## config.mk

```make
export PLATFORM = asap7
export DESIGN_NAME = regfile_wb_arbiter
export DESIGN_NICKNAME = d
export VERILOG_FILES = /design/src/rtl/regfile_wb_arbiter.sv
export SDC_FILE = /design/constraint.sdc
export NUM_CORES = 1
export LEC_CHECK = 0
export BUFFER_PORTS_ARGS = -buffer_cell BUFx3_ASAP7_75t_R
export CORE_ASPECT_RATIO = 1.25
export CORE_UTILIZATION = 54
export CORNER = TC
export CTS_CLUSTER_SIZE = 8
export DETAILED_ROUTE_END_ITERATION = 6
export GPL_TIMING_DRIVEN = 1
export PLACE_DENSITY = 0.95
export SYNTH_ARGS = -nofsm -noshare
export SYNTH_HDL_FRONTEND = slang
export SYNTH_SLANG_ARGS = --single-unit
```

## constraint.sdc

```tcl
# times in ps, capacitances in fF
create_clock -name clk -period 410 [get_ports clk]
set_input_delay 20.5 -clock clk [delete_from_list [all_inputs] [get_ports clk]]
set_output_delay 20.5 -clock clk [all_outputs]
set_load 5 [all_outputs]
```

## src/rtl/regfile_wb_arbiter.sv

```systemverilog
// Register-file write-port arbiter with a pending-write scoreboard: two write-back requesters share one port.
// Grant is combinational and the write launches one cycle later; the loser of a both-valid cycle waits, and a WAW issue is refused.
module regfile_wb_arbiter #(
  parameter int NREG = 32,
  parameter int XLEN = 64,
  localparam int AW = $clog2(NREG)
) (
  input  logic            clk,
  input  logic            reset,
  input  logic            issue_valid,
  input  logic [AW-1:0]   issue_rd,
  output logic            issue_ready,
  input  logic [AW-1:0]   rs1,
  input  logic [AW-1:0]   rs2,
  output logic            busy_rs1,
  output logic            busy_rs2,
  input  logic            req0_valid,
  input  logic [AW-1:0]   req0_rd,
  input  logic [XLEN-1:0] req0_data,
  output logic            req0_ready,
  input  logic            req1_valid,
  input  logic [AW-1:0]   req1_rd,
  input  logic [XLEN-1:0] req1_data,
  output logic            req1_ready,
  output logic            wen,
  output logic [AW-1:0]   waddr,
  output logic [XLEN-1:0] wdata,
  output logic            err
);

  logic [NREG-1:0] busy_q, busy_d;
  logic            rr_q, rr_d;
  logic            wen_q;
  logic [AW-1:0]   waddr_q;
  logic [XLEN-1:0] wdata_q;
  logic            err_q, err_d;

  logic            both_vld, grant0, grant1, grant_vld, issue_acc;
  logic [AW-1:0]   grant_rd;
  logic [XLEN-1:0] grant_data;

  // rr_q == 0 favours req0 when both requesters are valid
  assign both_vld   = req0_valid && req1_valid;
  assign grant0     = req0_valid && !(both_vld && rr_q);
  assign grant1     = req1_valid && !(both_vld && !rr_q);
  assign grant_vld  = grant0 || grant1;
  assign grant_rd   = grant1 ? req1_rd : req0_rd;
  assign grant_data = grant1 ? req1_data : req0_data;

  assign req0_ready  = grant0;
  assign req1_ready  = grant1;
  assign issue_ready = !busy_q[issue_rd];
  assign issue_acc   = issue_valid && issue_ready;
  assign busy_rs1    = busy_q[rs1];
  assign busy_rs2    = busy_q[rs2];

  always_comb begin
    busy_d = busy_q;
    if (grant_vld)
      busy_d[grant_rd] = 1'b0;
    // set after clear so a same-cycle issue of the written rd stays pending
    if (issue_acc && issue_rd != '0)
      busy_d[issue_rd] = 1'b1;
    busy_d[0] = 1'b0;
  end

  assign rr_d  = both_vld ? !rr_q : rr_q;
  assign err_d = err_q || (grant_vld && grant_rd != '0 && !busy_q[grant_rd]
                           && !(issue_acc && issue_rd == grant_rd));

  always_ff @(posedge clk or negedge reset) begin
    if (!reset) begin
      busy_q  <= '0;
      rr_q    <= 1'b0;
      wen_q   <= 1'b0;
      waddr_q <= '0;
      wdata_q <= '0;
      err_q   <= 1'b0;
    end else begin
      busy_q <= busy_d;
      rr_q   <= rr_d;
      err_q  <= err_d;
      wen_q  <= grant_vld && grant_rd != '0;
      if (grant_vld) begin
        waddr_q <= grant_rd;
        wdata_q <= grant_data;
      end
    end
  end

  assign wen   = wen_q;
  assign waddr = waddr_q;
  assign wdata = wdata_q;
  assign err   = err_q;

endmodule
```

==> results.txt, run 1 <==
The run finished, with violations left. The final reports fail on negative hold slack. The global placer's final weighted congestion came out at 0.602. The portion of the post-synthesis area used by sequential elements came out at 36.6%. Dividing the final minimum period by the clock period gives 91.6%. The worst setup path is captured at a flop. The static leakage came out at 107 nW.

Before antenna repair, the detailed router went through 4 iterations. The slew of the pin with the lowest slew margin came out at 200 ps. The count of cell types in the netlist came out at 31. For this run, the number of Yosys warnings is 1. The initial utilization of the core area, before any placement, comes to 55.4%. The final-stage net count came out at 1523. The number of vias per cell came out at 7.75. The total placed cells including tap cells came out at 1262. Dividing the synthesized area by the synthesized cell count gives 0.124 um2. Setup violations remaining at the end of the flow were counted as 0. The wire length of the first global-routing pass is 5520 um. The count of clock tree sinks came out at 103. The headroom to the max-slew limit came out at 37.6%.

The final antenna-violating net count came out at 0. The number of gates given a new drive strength after cts came out at 0. The combinational share of power is 56.5%. The timing startpoint of the critical path is busy_q[7]$_DFF_PN0_. The final standard cell count with taps included and fillers excluded is 1484. The synthesized instance count is 859. The count of final max-slew check failures came to 0. Static timing analysis puts the maximum clock frequency at 2.66 GHz.

Summing all placed instances gives a cell area of 131 um2. Setup repair after global routing left no endpoint under its margin. The share of post-route cells with drive strength above 1 is 46.1%. The fraction of power spent switching nets came out at 43.2%. The worst-case vdd ir drop came out at 3.29 mV. The routed layout has 11500 vias. The part of the power in the clock network came out at 10.9%. The later pin in the worst-skew pair is clocked with a latency of 70 ps.

CTS placed an instance of BUFx4_ASAP7_75t_R at the clock tree root. The number of global-route vias before repair is 10300. The final routed DRC violation total is 0.

The worst path in the final design needs a cycle of 376 ps, including I/O delays and setup. The HPWL after detailed placement is 2280 um. The worst reg2reg path startpoint is busy_q[7]$_DFF_PN0_. Data on the critical path arrives at its endpoint at 425 ps. The reported net switching power is 0.653 mW.

The internal power of the cells is 0.859 mW. The total power consumption of the routed design came out at 1.51 mW. Summed over all layers, the routed wires come to 3740 um. In the detailed route, the total length drawn on M4 is 675 um. The largest fanout on the critical path is 8. The core box area is 193 um2. The length of routed M3 wiring came out at 1910 um. The min-delay analysis places its worst path in the category input pin to asynchronous set/reset pin. The floorplan step defined a die boundary enclosing 258 um2. The TritonCTS clock tree is done. The critical path in this run is classified as flop to flop. The post-synthesis cell area is 107 um2. The setup clock skew after layout is 6.17 ps. Row generation in the floorplan step produced 57 rows.

The number of clock buffers inserted by TritonCTS is 9. The share of total power dissipated in sequential elements is 32.6%. The H-tree generated during clock tree synthesis spans 3 levels.

The maximum clock insertion buffer count is 2. The largest net degree at the start of global routing came out at 88. The final sum of negative setup slack is 0 ps. The routed length per instance came out at 2.52 um. The violation count after the first detailed-route iteration came out at 411. The repair_antennas step left the layout with diodes totalling 0. The clock-pin slew on the worst setup and hold paths came out at 35 ps. The area growth from synthesis to final layout came out at 38.7%. Synthesis inferred 103 register bits. The final count of hold timing violations is 1.

The remaining global-route overflow came out at 0. The number of setup buffers added after CTS is 0. The worst hold slack is -0.0370 ps.

From left edge to right edge, the die measures 14.6 um. The I/O pin count came out at 234. The max-cap check violation count is 0.

The required time reported for the critical path endpoint is 459 ps. The area of all placed cells without fillers is 148 um2. The total routed wire length on the M2 layer is 920 um. The worst register-to-register path has a depth of 7. In this run the tool buffered the top-level ports with 233 buffer cells. The worst setup path is launched from a flop. The floorplan step set the die height to 17.7 um. Power spread over the standard cell area amounts to 10200 nW/um2.

Global routing consumed, over all layers together, 16.8% of the routing resources.
-- area by class of cell --
class                   count  area [um2]
flip-flops and latches    103        39.0
repair buffers            458        37.2
fillers                   795        44.7
inverters                 110        4.84
well taps                 114        3.32
tie cells                 103        4.51
clock buffers               9       0.919
clock inverters             7        1.08
multi-input cells         580        57.2
-- kinds of logic after synthesis --
| group | Yosys count | synth area share [%] |
|---|---|---|
| AOI/OAI and AO/OA | 360 | 34.6 |
| and+or+nand+nor | 214 | 18.1 |
| xor gates and xnor gates | 6 | 0.901 |
| buffers and inverters | 175 | 9.84 |
| DFF | 103 | 36.6 |
| other | 1 | 0.0410 |
-- per-stage QoR --
step                setup WS (ps)  util, %
floorplan                    59.6        -
global placement             37.9     68.0
detailed placement           35.7     68.0
CTS                          38.0     76.6
global route                 29.5     76.8
finish                       34.3     76.8
-- registers in the layout, summed over array words and instances, names as in the netlist --
| name | cells |
|---|---|
| busy_q | 31 |
| err | 1 |
| rr_q | 1 |
| wdata | 64 |
| waddr | 5 |
| wen | 1 |
-- Yosys cell counts --
cell type,number,area [um2]
AND3x1_ASAP7_75t_R,29,2.54
OR4x1_ASAP7_75t_R,2,0.204
OA211x2_ASAP7_75t_R,43,5.02
NOR2x1_ASAP7_75t_R,7,0.612
BUFx8_ASAP7_75t_R,1,0.175
BUFx6f_ASAP7_75t_R,3,0.437
XNOR2x2_ASAP7_75t_R,6,0.962
AND4x1_ASAP7_75t_R,4,0.408
BUFx3_ASAP7_75t_R,5,0.437
OR4x2_ASAP7_75t_R,4,0.467
NOR3x2_ASAP7_75t_R,1,0.292
NOR3x1_ASAP7_75t_R,1,0.160
OA21x2_ASAP7_75t_R,18,1.84
OR2x2_ASAP7_75t_R,1,0.0875
AO32x1_ASAP7_75t_R,65,7.58
OR3x1_ASAP7_75t_R,27,2.36
OR5x1_ASAP7_75t_R,2,0.233
TIEHIx1_ASAP7_75t_R,1,0.0437
AO21x1_ASAP7_75t_R,186,16.3
AND2x2_ASAP7_75t_R,80,7.00
INVx1_ASAP7_75t_R,110,4.81
AOI211x1_ASAP7_75t_R,1,0.175
AOI21x1_ASAP7_75t_R,4,0.467
BUFx12f_ASAP7_75t_R,3,0.787
DFFASRHQNx1_ASAP7_75t_R,103,39.0
NAND2x1_ASAP7_75t_R,55,4.81
NAND3x1_ASAP7_75t_R,1,0.160
AO31x2_ASAP7_75t_R,2,0.467
AO221x1_ASAP7_75t_R,11,1.60
BUFx2_ASAP7_75t_R,53,3.86
OAI21x1_ASAP7_75t_R,30,3.50
-- power by group through the flow --
stage	Clock (mW)	Sequential, mW	Combinational (mW)
2_1_floorplan	0	0.480	0.569
3_3_place_gp	0	0.493	0.748
3_5_place_dp	0	0.495	0.756
4_1_cts	0.160	0.485	0.826
5_1_grt	0.171	0.495	0.876
6_report	0.165	0.493	0.855
-- worst max-delay path, stage by stage, from the launching register on --
cell	delay [ps]
DFFASRHQNx1_ASAP7_75t_R	89
NAND2x1_ASAP7_75t_R	13
OA211x2_ASAP7_75t_R	37
OA21x2_ASAP7_75t_R	25
OR4x1_ASAP7_75t_R	44
OR4x2_ASAP7_75t_R	60
OR4x1_ASAP7_75t_R	66
OAI21x1_ASAP7_75t_R	20
-- worst paths after layout --
path                                    endpoint  slack [ps]
max in group asynchronous  wdata[52]$_DFFE_PN0P_         299
max reg2reg                 busy_q[28]$_DFF_PN0_          34
max                         busy_q[28]$_DFF_PN0_          34
min in group clk             busy_q[8]$_DFF_PN0_         0.9
min                         waddr[2]$_DFFE_PN0P_       -0.04
min reg2reg                        err$_DFF_PN0_          64
-- routing by layer --
layer | part of all wire, % | track usage (%)
M7 | 0 | 0
M4 | 18 | 4.82
M3 | 51 | 36.8
M2 | 25 | 34.0
M5 | 6.1 | 5.93
M6 | 0.053 | 0
-- repair_timing --
item / in CTS / in global routing
setup endpoints to repair: 0 / 0
hold buffers: 200 / 6
endpoints found under the hold margin: 124 / 6
-- cell usage in the layout, fill, tap and decap left out, types with 43 or more instances in the layout --
master / Yosys / routed
DFFASRHQNx1_ASAP7_75t_R: 103 / 103
INVx1_ASAP7_75t_R: 110 / 108
TIEHIx1_ASAP7_75t_R: 1 / 103
AO32x1_ASAP7_75t_R: 65 / 65
BUFx3_ASAP7_75t_R: 5 / 250
BUFx2_ASAP7_75t_R: 53 / 206
AND2x2_ASAP7_75t_R: 80 / 80
AO21x1_ASAP7_75t_R: 186 / 186
OA211x2_ASAP7_75t_R: 43 / 43
NAND2x1_ASAP7_75t_R: 55 / 55
Power figures use the tool's default switching activity.
==> run 2: changes to the inputs <==
--- a/config.mk
+++ b/config.mk
@@ -12,7 +12,7 @@
 export CTS_CLUSTER_SIZE = 8
 export DETAILED_ROUTE_END_ITERATION = 6
 export GPL_TIMING_DRIVEN = 1
-export PLACE_DENSITY = 0.95
+export PLACE_DENSITY = 0.9
 export SYNTH_ARGS = -nofsm -noshare
 export SYNTH_HDL_FRONTEND = slang
 export SYNTH_SLANG_ARGS = --single-unit
==> results.txt, run 2 (synthesis results as in run 1) <==
The violation count after the first detailed-route iteration came out at 435. The latest clock arrival within the worst-skew pair came out at 69 ps. Clock tree synthesis selected as its root buffer the cell BUFx4_ASAP7_75t_R. The combined buffer and inverter count along the critical path is 0. The max-cap check violation count is 0. The final sum of negative setup slack is 0 ps. The slowest stage of the critical path belongs to the cell DFFASRHQNx1_ASAP7_75t_R.

The largest fanout on the critical path is 8. The final layout contains 1522 nets. 234 I/O pins were placed. The count of clock tree sinks came out at 103. The final layout contains routed wiring with a total length of 3540 um. The power per standard cell area is 10200 nW/um2. The setup-violating endpoint count in the final report is 0.

The repair_antennas step left the layout with diodes totalling 0. The detailed-router iteration count before antenna repair came out at 5. The count of final max-slew check failures came out at 0.

STA classifies the critical path endpoint as a flop. The aggregate global-route resource usage is 16.1%. Setup repair after global routing left no endpoint under its margin.

The largest stage delay on the critical path is 86 ps. The number of global-route vias before repair came out at 10000. Across the routed clock network, the largest skew measured is 4.31 ps. Among cell families on the critical path, the largest total delay comes from simple AND/OR/NAND/NOR gates. The worst min-delay path category is input pin to flop. The effective utilization at floorplan came out at 55.4%. Detailed placement finished with a half-perimeter wire length of 2330 um.

The routed layout has 11200 vias. The type of origin of the critical path is a flop. The routed length per instance is 2.39 um. The clock-pin slew on the worst setup and hold paths is 34 ps. The headroom to the max-slew limit is 46.6%. The share of post-route cells with drive strength above 1 is 45.9%.

The number of standard-cell rows in the floorplan is 57. The total area inside the core boundary comes to 193 um2. The final routed DRC violation total came out at 0.

The level count of the clock H-tree is 3. The worst path uses 91.3% of the clock period. The maximum clock insertion buffer count is 2. The worst setup path is of the flop to flop kind. The number of vias per cell is 7.57.

Traced cell by cell, the critical path runs through NAND2x1 -> OA211x2 -> OA21x2 -> OR4x1 -> OR4x2 -> OR4x1 -> OAI21x1. The total power consumption of the routed design came out at 1.50 mW. For this run the aggregate overflow at the end of global routing stands at 0. The largest net degree at the start of global routing came out at 74. The final count of hold timing violations came to 0. Routability-driven placement finished with a final weighted congestion of 0.617. The die covers 258 um2. The wire length of the first global-routing pass is 5290 um. Relative to the synthesized area, the layout overhead comes to 38.2%. TritonCTS built the clock tree. The run finished with clean final reports. In this run the tool buffered the top-level ports with 233 buffer cells. The maximum clock frequency is 2.67 GHz. The die is 17.7 um tall.

At the worst endpoint, the required time is 459 ps. The flip-flop count of the largest register after layout came out at 64. The final antenna-violating net count came out at 0. Across the VDD grid, the largest voltage drop is 4.08 mV. The library cells used most frequently in the layout, excluding fill and tap cells, are BUFx3_ASAP7_75t_R (254), BUFx2_ASAP7_75t_R (202), AO21x1_ASAP7_75t_R (186), INVx1_ASAP7_75t_R (109). The most frequent cell on the critical path is OR4x1_ASAP7_75t_R. The critical path data arrival time came out at 423 ps. The number of clock buffers inserted by TritonCTS is 9. In this run the post-CTS setup repair buffer count came out at 0.

Subtracting the final worst setup slack from the clock period gives 374 ps. The slew of the pin with the lowest slew margin is 171 ps. The static leakage is 107 nW.

The horizontal extent of the die is 14.6 um. The library cell used most frequently in the layout, excluding fill and tap cells, is BUFx3_ASAP7_75t_R.
## run 2: cell count changes in the layout (fill, tap and decap cells not counted), moves of 2 or more
cell,before,now
BUFx3_ASAP7_75t_R,250,254
INVx5_ASAP7_75t_R,2,0
BUFx2_ASAP7_75t_R,206,202
CKINVDCx5p33_ASAP7_75t_R,2,0
## run 2: worst min-delay path: stages
cell and delay [ps]:
BUFx3_ASAP7_75t_R 14, AO32x1_ASAP7_75t_R 24, AO21x1_ASAP7_75t_R 17, BUFx2_ASAP7_75t_R 18
## run 2: area by class of cell
cell class	count	area, um2
Tie cell	103	4.51
Tap cell	114	3.32
Multi-Input combinational cell	580	57.2
Sequential cell	103	39.0
Clock buffer	11	1.20
Inverter	110	4.83
Timing Repair Buffer	457	37.2
Clock inverter	4	0.365
Fill cell	848	45.2
## run 2: final timing paths
| kind | startpoint | end | slack [ps] | cells after the start |
|---|---|---|---|---|
| max reg2reg | busy_q[7]$_DFF_PN0_ | busy_q[24]$_DFF_PN0_ | 36 | 7 |
| max in group asynchronous | reset | wen$_DFF_PN0_ | 299 | 5 |
| min reg2reg | err$_DFF_PN0_ | err$_DFF_PN0_ | 65 | 2 |
| min in group asynchronous | reset | waddr[2]$_DFFE_PN0P_ | 5 | 4 |
| min | req1_data[53] | wdata[53]$_DFFE_PN0P_ | 1 | 4 |
| max | busy_q[7]$_DFF_PN0_ | busy_q[24]$_DFF_PN0_ | 36 | 7 |
## run 2: routing by layer
metal  wire [um]  share of wire (%)  GRT usage (%)  up-vias
M1             -                  -              -     3952
M2           852                 24           33.1     5591
M3          1790                 51           33.9     1457
M4           671                 19           5.30      222
M5           224                6.3           6.32        2
M6             3              0.085              0        0
M7             0                  0              0        -
## run 2: per-stage QoR
stage	hold WS (ps)	setup WS (ps)	std cells	util [%]	instance area (um2)
floorplan	-0.663	59.6	961	-	111
global placement	43.7	38.0	1266	68.2	131
detailed placement	44.0	35.0	1266	68.2	131
CTS	1.23	38.8	1480	76.5	147
global route	0.310	29.7	1482	76.6	148
finish	1.12	35.8	1482	76.6	148
## run 2: timing repair
action / CTS / global route
gates resized for setup: 0 / 0
hold endpoints to repair: 119 / 2
hold buffers: 199 / 2
## run 2: power breakdown
part           internal [mW]  total, mW  switching, mW
combinational          0.408      0.858          0.450
clock                 0.0576      0.163          0.105
sequential             0.404      0.481         0.0764
==> run 3: changes to the inputs <==
--- a/config.mk
+++ b/config.mk
@@ -13,6 +13,7 @@
 export DETAILED_ROUTE_END_ITERATION = 6
 export GPL_TIMING_DRIVEN = 1
 export PLACE_DENSITY = 0.9
+export SETUP_SLACK_MARGIN = 50.0
 export SYNTH_ARGS = -nofsm -noshare
 export SYNTH_HDL_FRONTEND = slang
 export SYNTH_SLANG_ARGS = --single-unit
==> results.txt, run 3 (synthesis results as in run 1) <==
The tree is rooted in a BUFx4_ASAP7_75t_R. The slew of the pin with the lowest slew margin came out at 172 ps. The total wire length after detailed routing is 3570 um. The count of nets left with antenna violations once routing finished came out at 0. After detailed routing, the number of vias per cell comes to 7.59. TritonCTS built the clock tree.

The critical path data arrival time is 338 ps. Dividing the detail-routed wire length by the instance count gives 2.39 um. Routability-driven placement finished with a final weighted congestion of 0.617.

The number of clock buffers inserted by TritonCTS came out at 9. The wire-length estimate of the detail-placed layout is 2330 um. After clock tree synthesis, the clock-pin slew on the worst setup and hold paths is 36 ps.

The M2 routing resource usage after global routing is 33.1%. The library cell used most frequently in the layout, excluding fill and tap cells, is BUFx3_ASAP7_75t_R. For this design the ratio of total power to cell area is 10300 nW/um2.

Data on the critical path is required at its endpoint by 390 ps. The M3 capacity usage during global routing is 34.0%. The wire length of the first global-routing pass is 5330 um.

The number of vias in the routed layout is 11400. The latest clock arrival within the worst-skew pair came out at 69 ps. Clock skew on the completed layout was measured at 5.25 ps. The final-stage net count came out at 1538. The remaining global-route overflow is 0. The port buffer count is 233.

The setup path with the least slack is of type flop to output pin. The final count of hold timing violations is 0. The die footprint is 258 um2. After layout, the minimum clock period comes to 358 ps.

The worst hold path belongs to the class input pin to flop. Leaving out fill and tap cells, the most frequent cells in the layout are BUFx3_ASAP7_75t_R (266), BUFx2_ASAP7_75t_R (202), AO21x1_ASAP7_75t_R (186), INVx1_ASAP7_75t_R (106). The flip-flop count of the largest register after layout is 64.

The aggregate global-route resource usage is 16.2%. The level count of the clock H-tree came out at 3. The final routed DRC violation total came out at 0. The worst setup path is captured at an output pin. The headroom to the max-slew limit is 46.1%. The static leakage is 110 nW. Of the cells placed in the final design, the portion with a size suffix greater than 1 is 47.1%. The maximum clock frequency is 2.79 GHz. The area of all placed cells without fillers is 149 um2. The run finished with clean final reports.

Once placement finished, the instance area stood at 131 um2. 0 antenna diodes ended up in the layout. For this design the top-level I/O count stands at 234. In this run the deepest clock path goes through 2 buffers. Setup repair after global routing could not meet its margin everywhere. Global routing consumed, on the M4 layer, 5.56% of the routing resources. The tool flagged a number of max-cap violations equal to 0. The setup-violating endpoint count in the final report is 0. The final critical path takes up 87.4% of the cycle. The effective utilization at floorplan is 55.4%.

The type of origin of the critical path is a flop. The initialized floorplan defines 57 standard-cell rows. The horizontal extent of the die came out at 14.6 um.

IR analysis of the VDD net gives a maximum drop of 4.10 mV. The number of global-route vias before repair came to 10100. For this design, the sink count on the clock tree is 103. The core box area is 193 um2. The final sum of negative setup slack is 0 ps. The violation count after the first detailed-route iteration came out at 401. The detailed-router iteration count before antenna repair came out at 5. The height of the chip is 17.7 um.

The count of final max-slew check failures came out at 0. The layer carrying the most global-route usage is M3. The largest fanout on the critical path came out at 3. The area growth from synthesis to final layout came out at 39.9%. The largest net degree at the start of global routing is 74.
run 3: changes by cell type in the layout (fill, tap and decap cells not counted), sizes merged:
cell  change
BUF      +16
run 3: repair_timing:
item	4_1_cts	5_1_grt
resized for setup	2	10
pin swaps	0	3
gates cloned	0	0
setup buffers	9	7
hold buffers	199	2
endpoints found under the setup margin	30	23
hold endpoints to repair	119	2
run 3: final timing paths:
kind	slack, ps	from	end	cells past startpoint
worst min register to register	65	err$_DFF_PN0_	err$_DFF_PN0_	2
worst max-delay path	52	busy_q[18]$_DFF_PN0_	busy_rs2	8
worst max register to register	53	busy_q[12]$_DFF_PN0_	busy_q[24]$_DFF_PN0_	7
min in group asynchronous	5	reset	waddr[2]$_DFFE_PN0P_	4
max in group asynchronous	298	reset	wen$_DFF_PN0_	5
worst min-delay path	0.4	req1_data[23]	wdata[23]$_DFFE_PN0P_	4
run 3: cell type report:
class / instances / area (um2)
multi-input cells: 580 / 57.3
fillers: 833 / 43.4
flip-flops and latches: 103 / 39.0
repair buffers: 473 / 38.8
inverters: 110 / 4.87
tie cells: 103 / 4.51
well taps: 114 / 3.32
clock buffers: 11 / 1.20
clock inverters: 4 / 0.365
run 3: routing by layer:
metal  vias to the layer above  part of all wire (%)  routed length (um)
M2                        5684                    24                 862
M3                        1474                    50                1780
M1                        3984                     -                   -
M5                           2                   6.8                 242
M7                           -                     0                   0
M4                         227                    19                 691
M6                           0                 0.028                   1
run 3: where the power goes:
| part | internal [mW] | switching (mW) |
|---|---|---|
| clock network | 0.0576 | 0.106 |
| logic | 0.438 | 0.469 |
| registers | 0.404 | 0.0668 |
run 3: stage by stage:
| stage | setup WS [ps] | hold WS (ps) | cells | power [mW] | util (%) |
|---|---|---|---|---|---|
| 6_report | 51.5 | 0.414 | 1498 | 1.54 | 77.5 |
| 5_1_grt | 41.5 | 0.310 | 1498 | 1.58 | 77.5 |
| 4_1_cts | 50.1 | 1.21 | 1489 | 1.50 | 77.0 |
| 3_5_place_dp | 35.0 | 44.0 | 1266 | 1.26 | 68.2 |
| 2_1_floorplan | 59.6 | -0.663 | 961 | 1.05 | - |
| 3_3_place_gp | 38.0 | 43.7 | 1266 | 1.25 | 68.2 |
run 3: critical path, cell delays in order (launching register included):
cell,delay [ps]
DFFASRHQNx1_ASAP7_75t_R,65
BUFx3_ASAP7_75t_R,25
NAND2x1_ASAP7_75t_R,8
OA211x2_ASAP7_75t_R,37
OR3x1_ASAP7_75t_R,29
OA211x2_ASAP7_75t_R,35
OR3x1_ASAP7_75t_R,29
OA21x2_ASAP7_75t_R,19
BUFx6f_ASAP7_75t_R,20
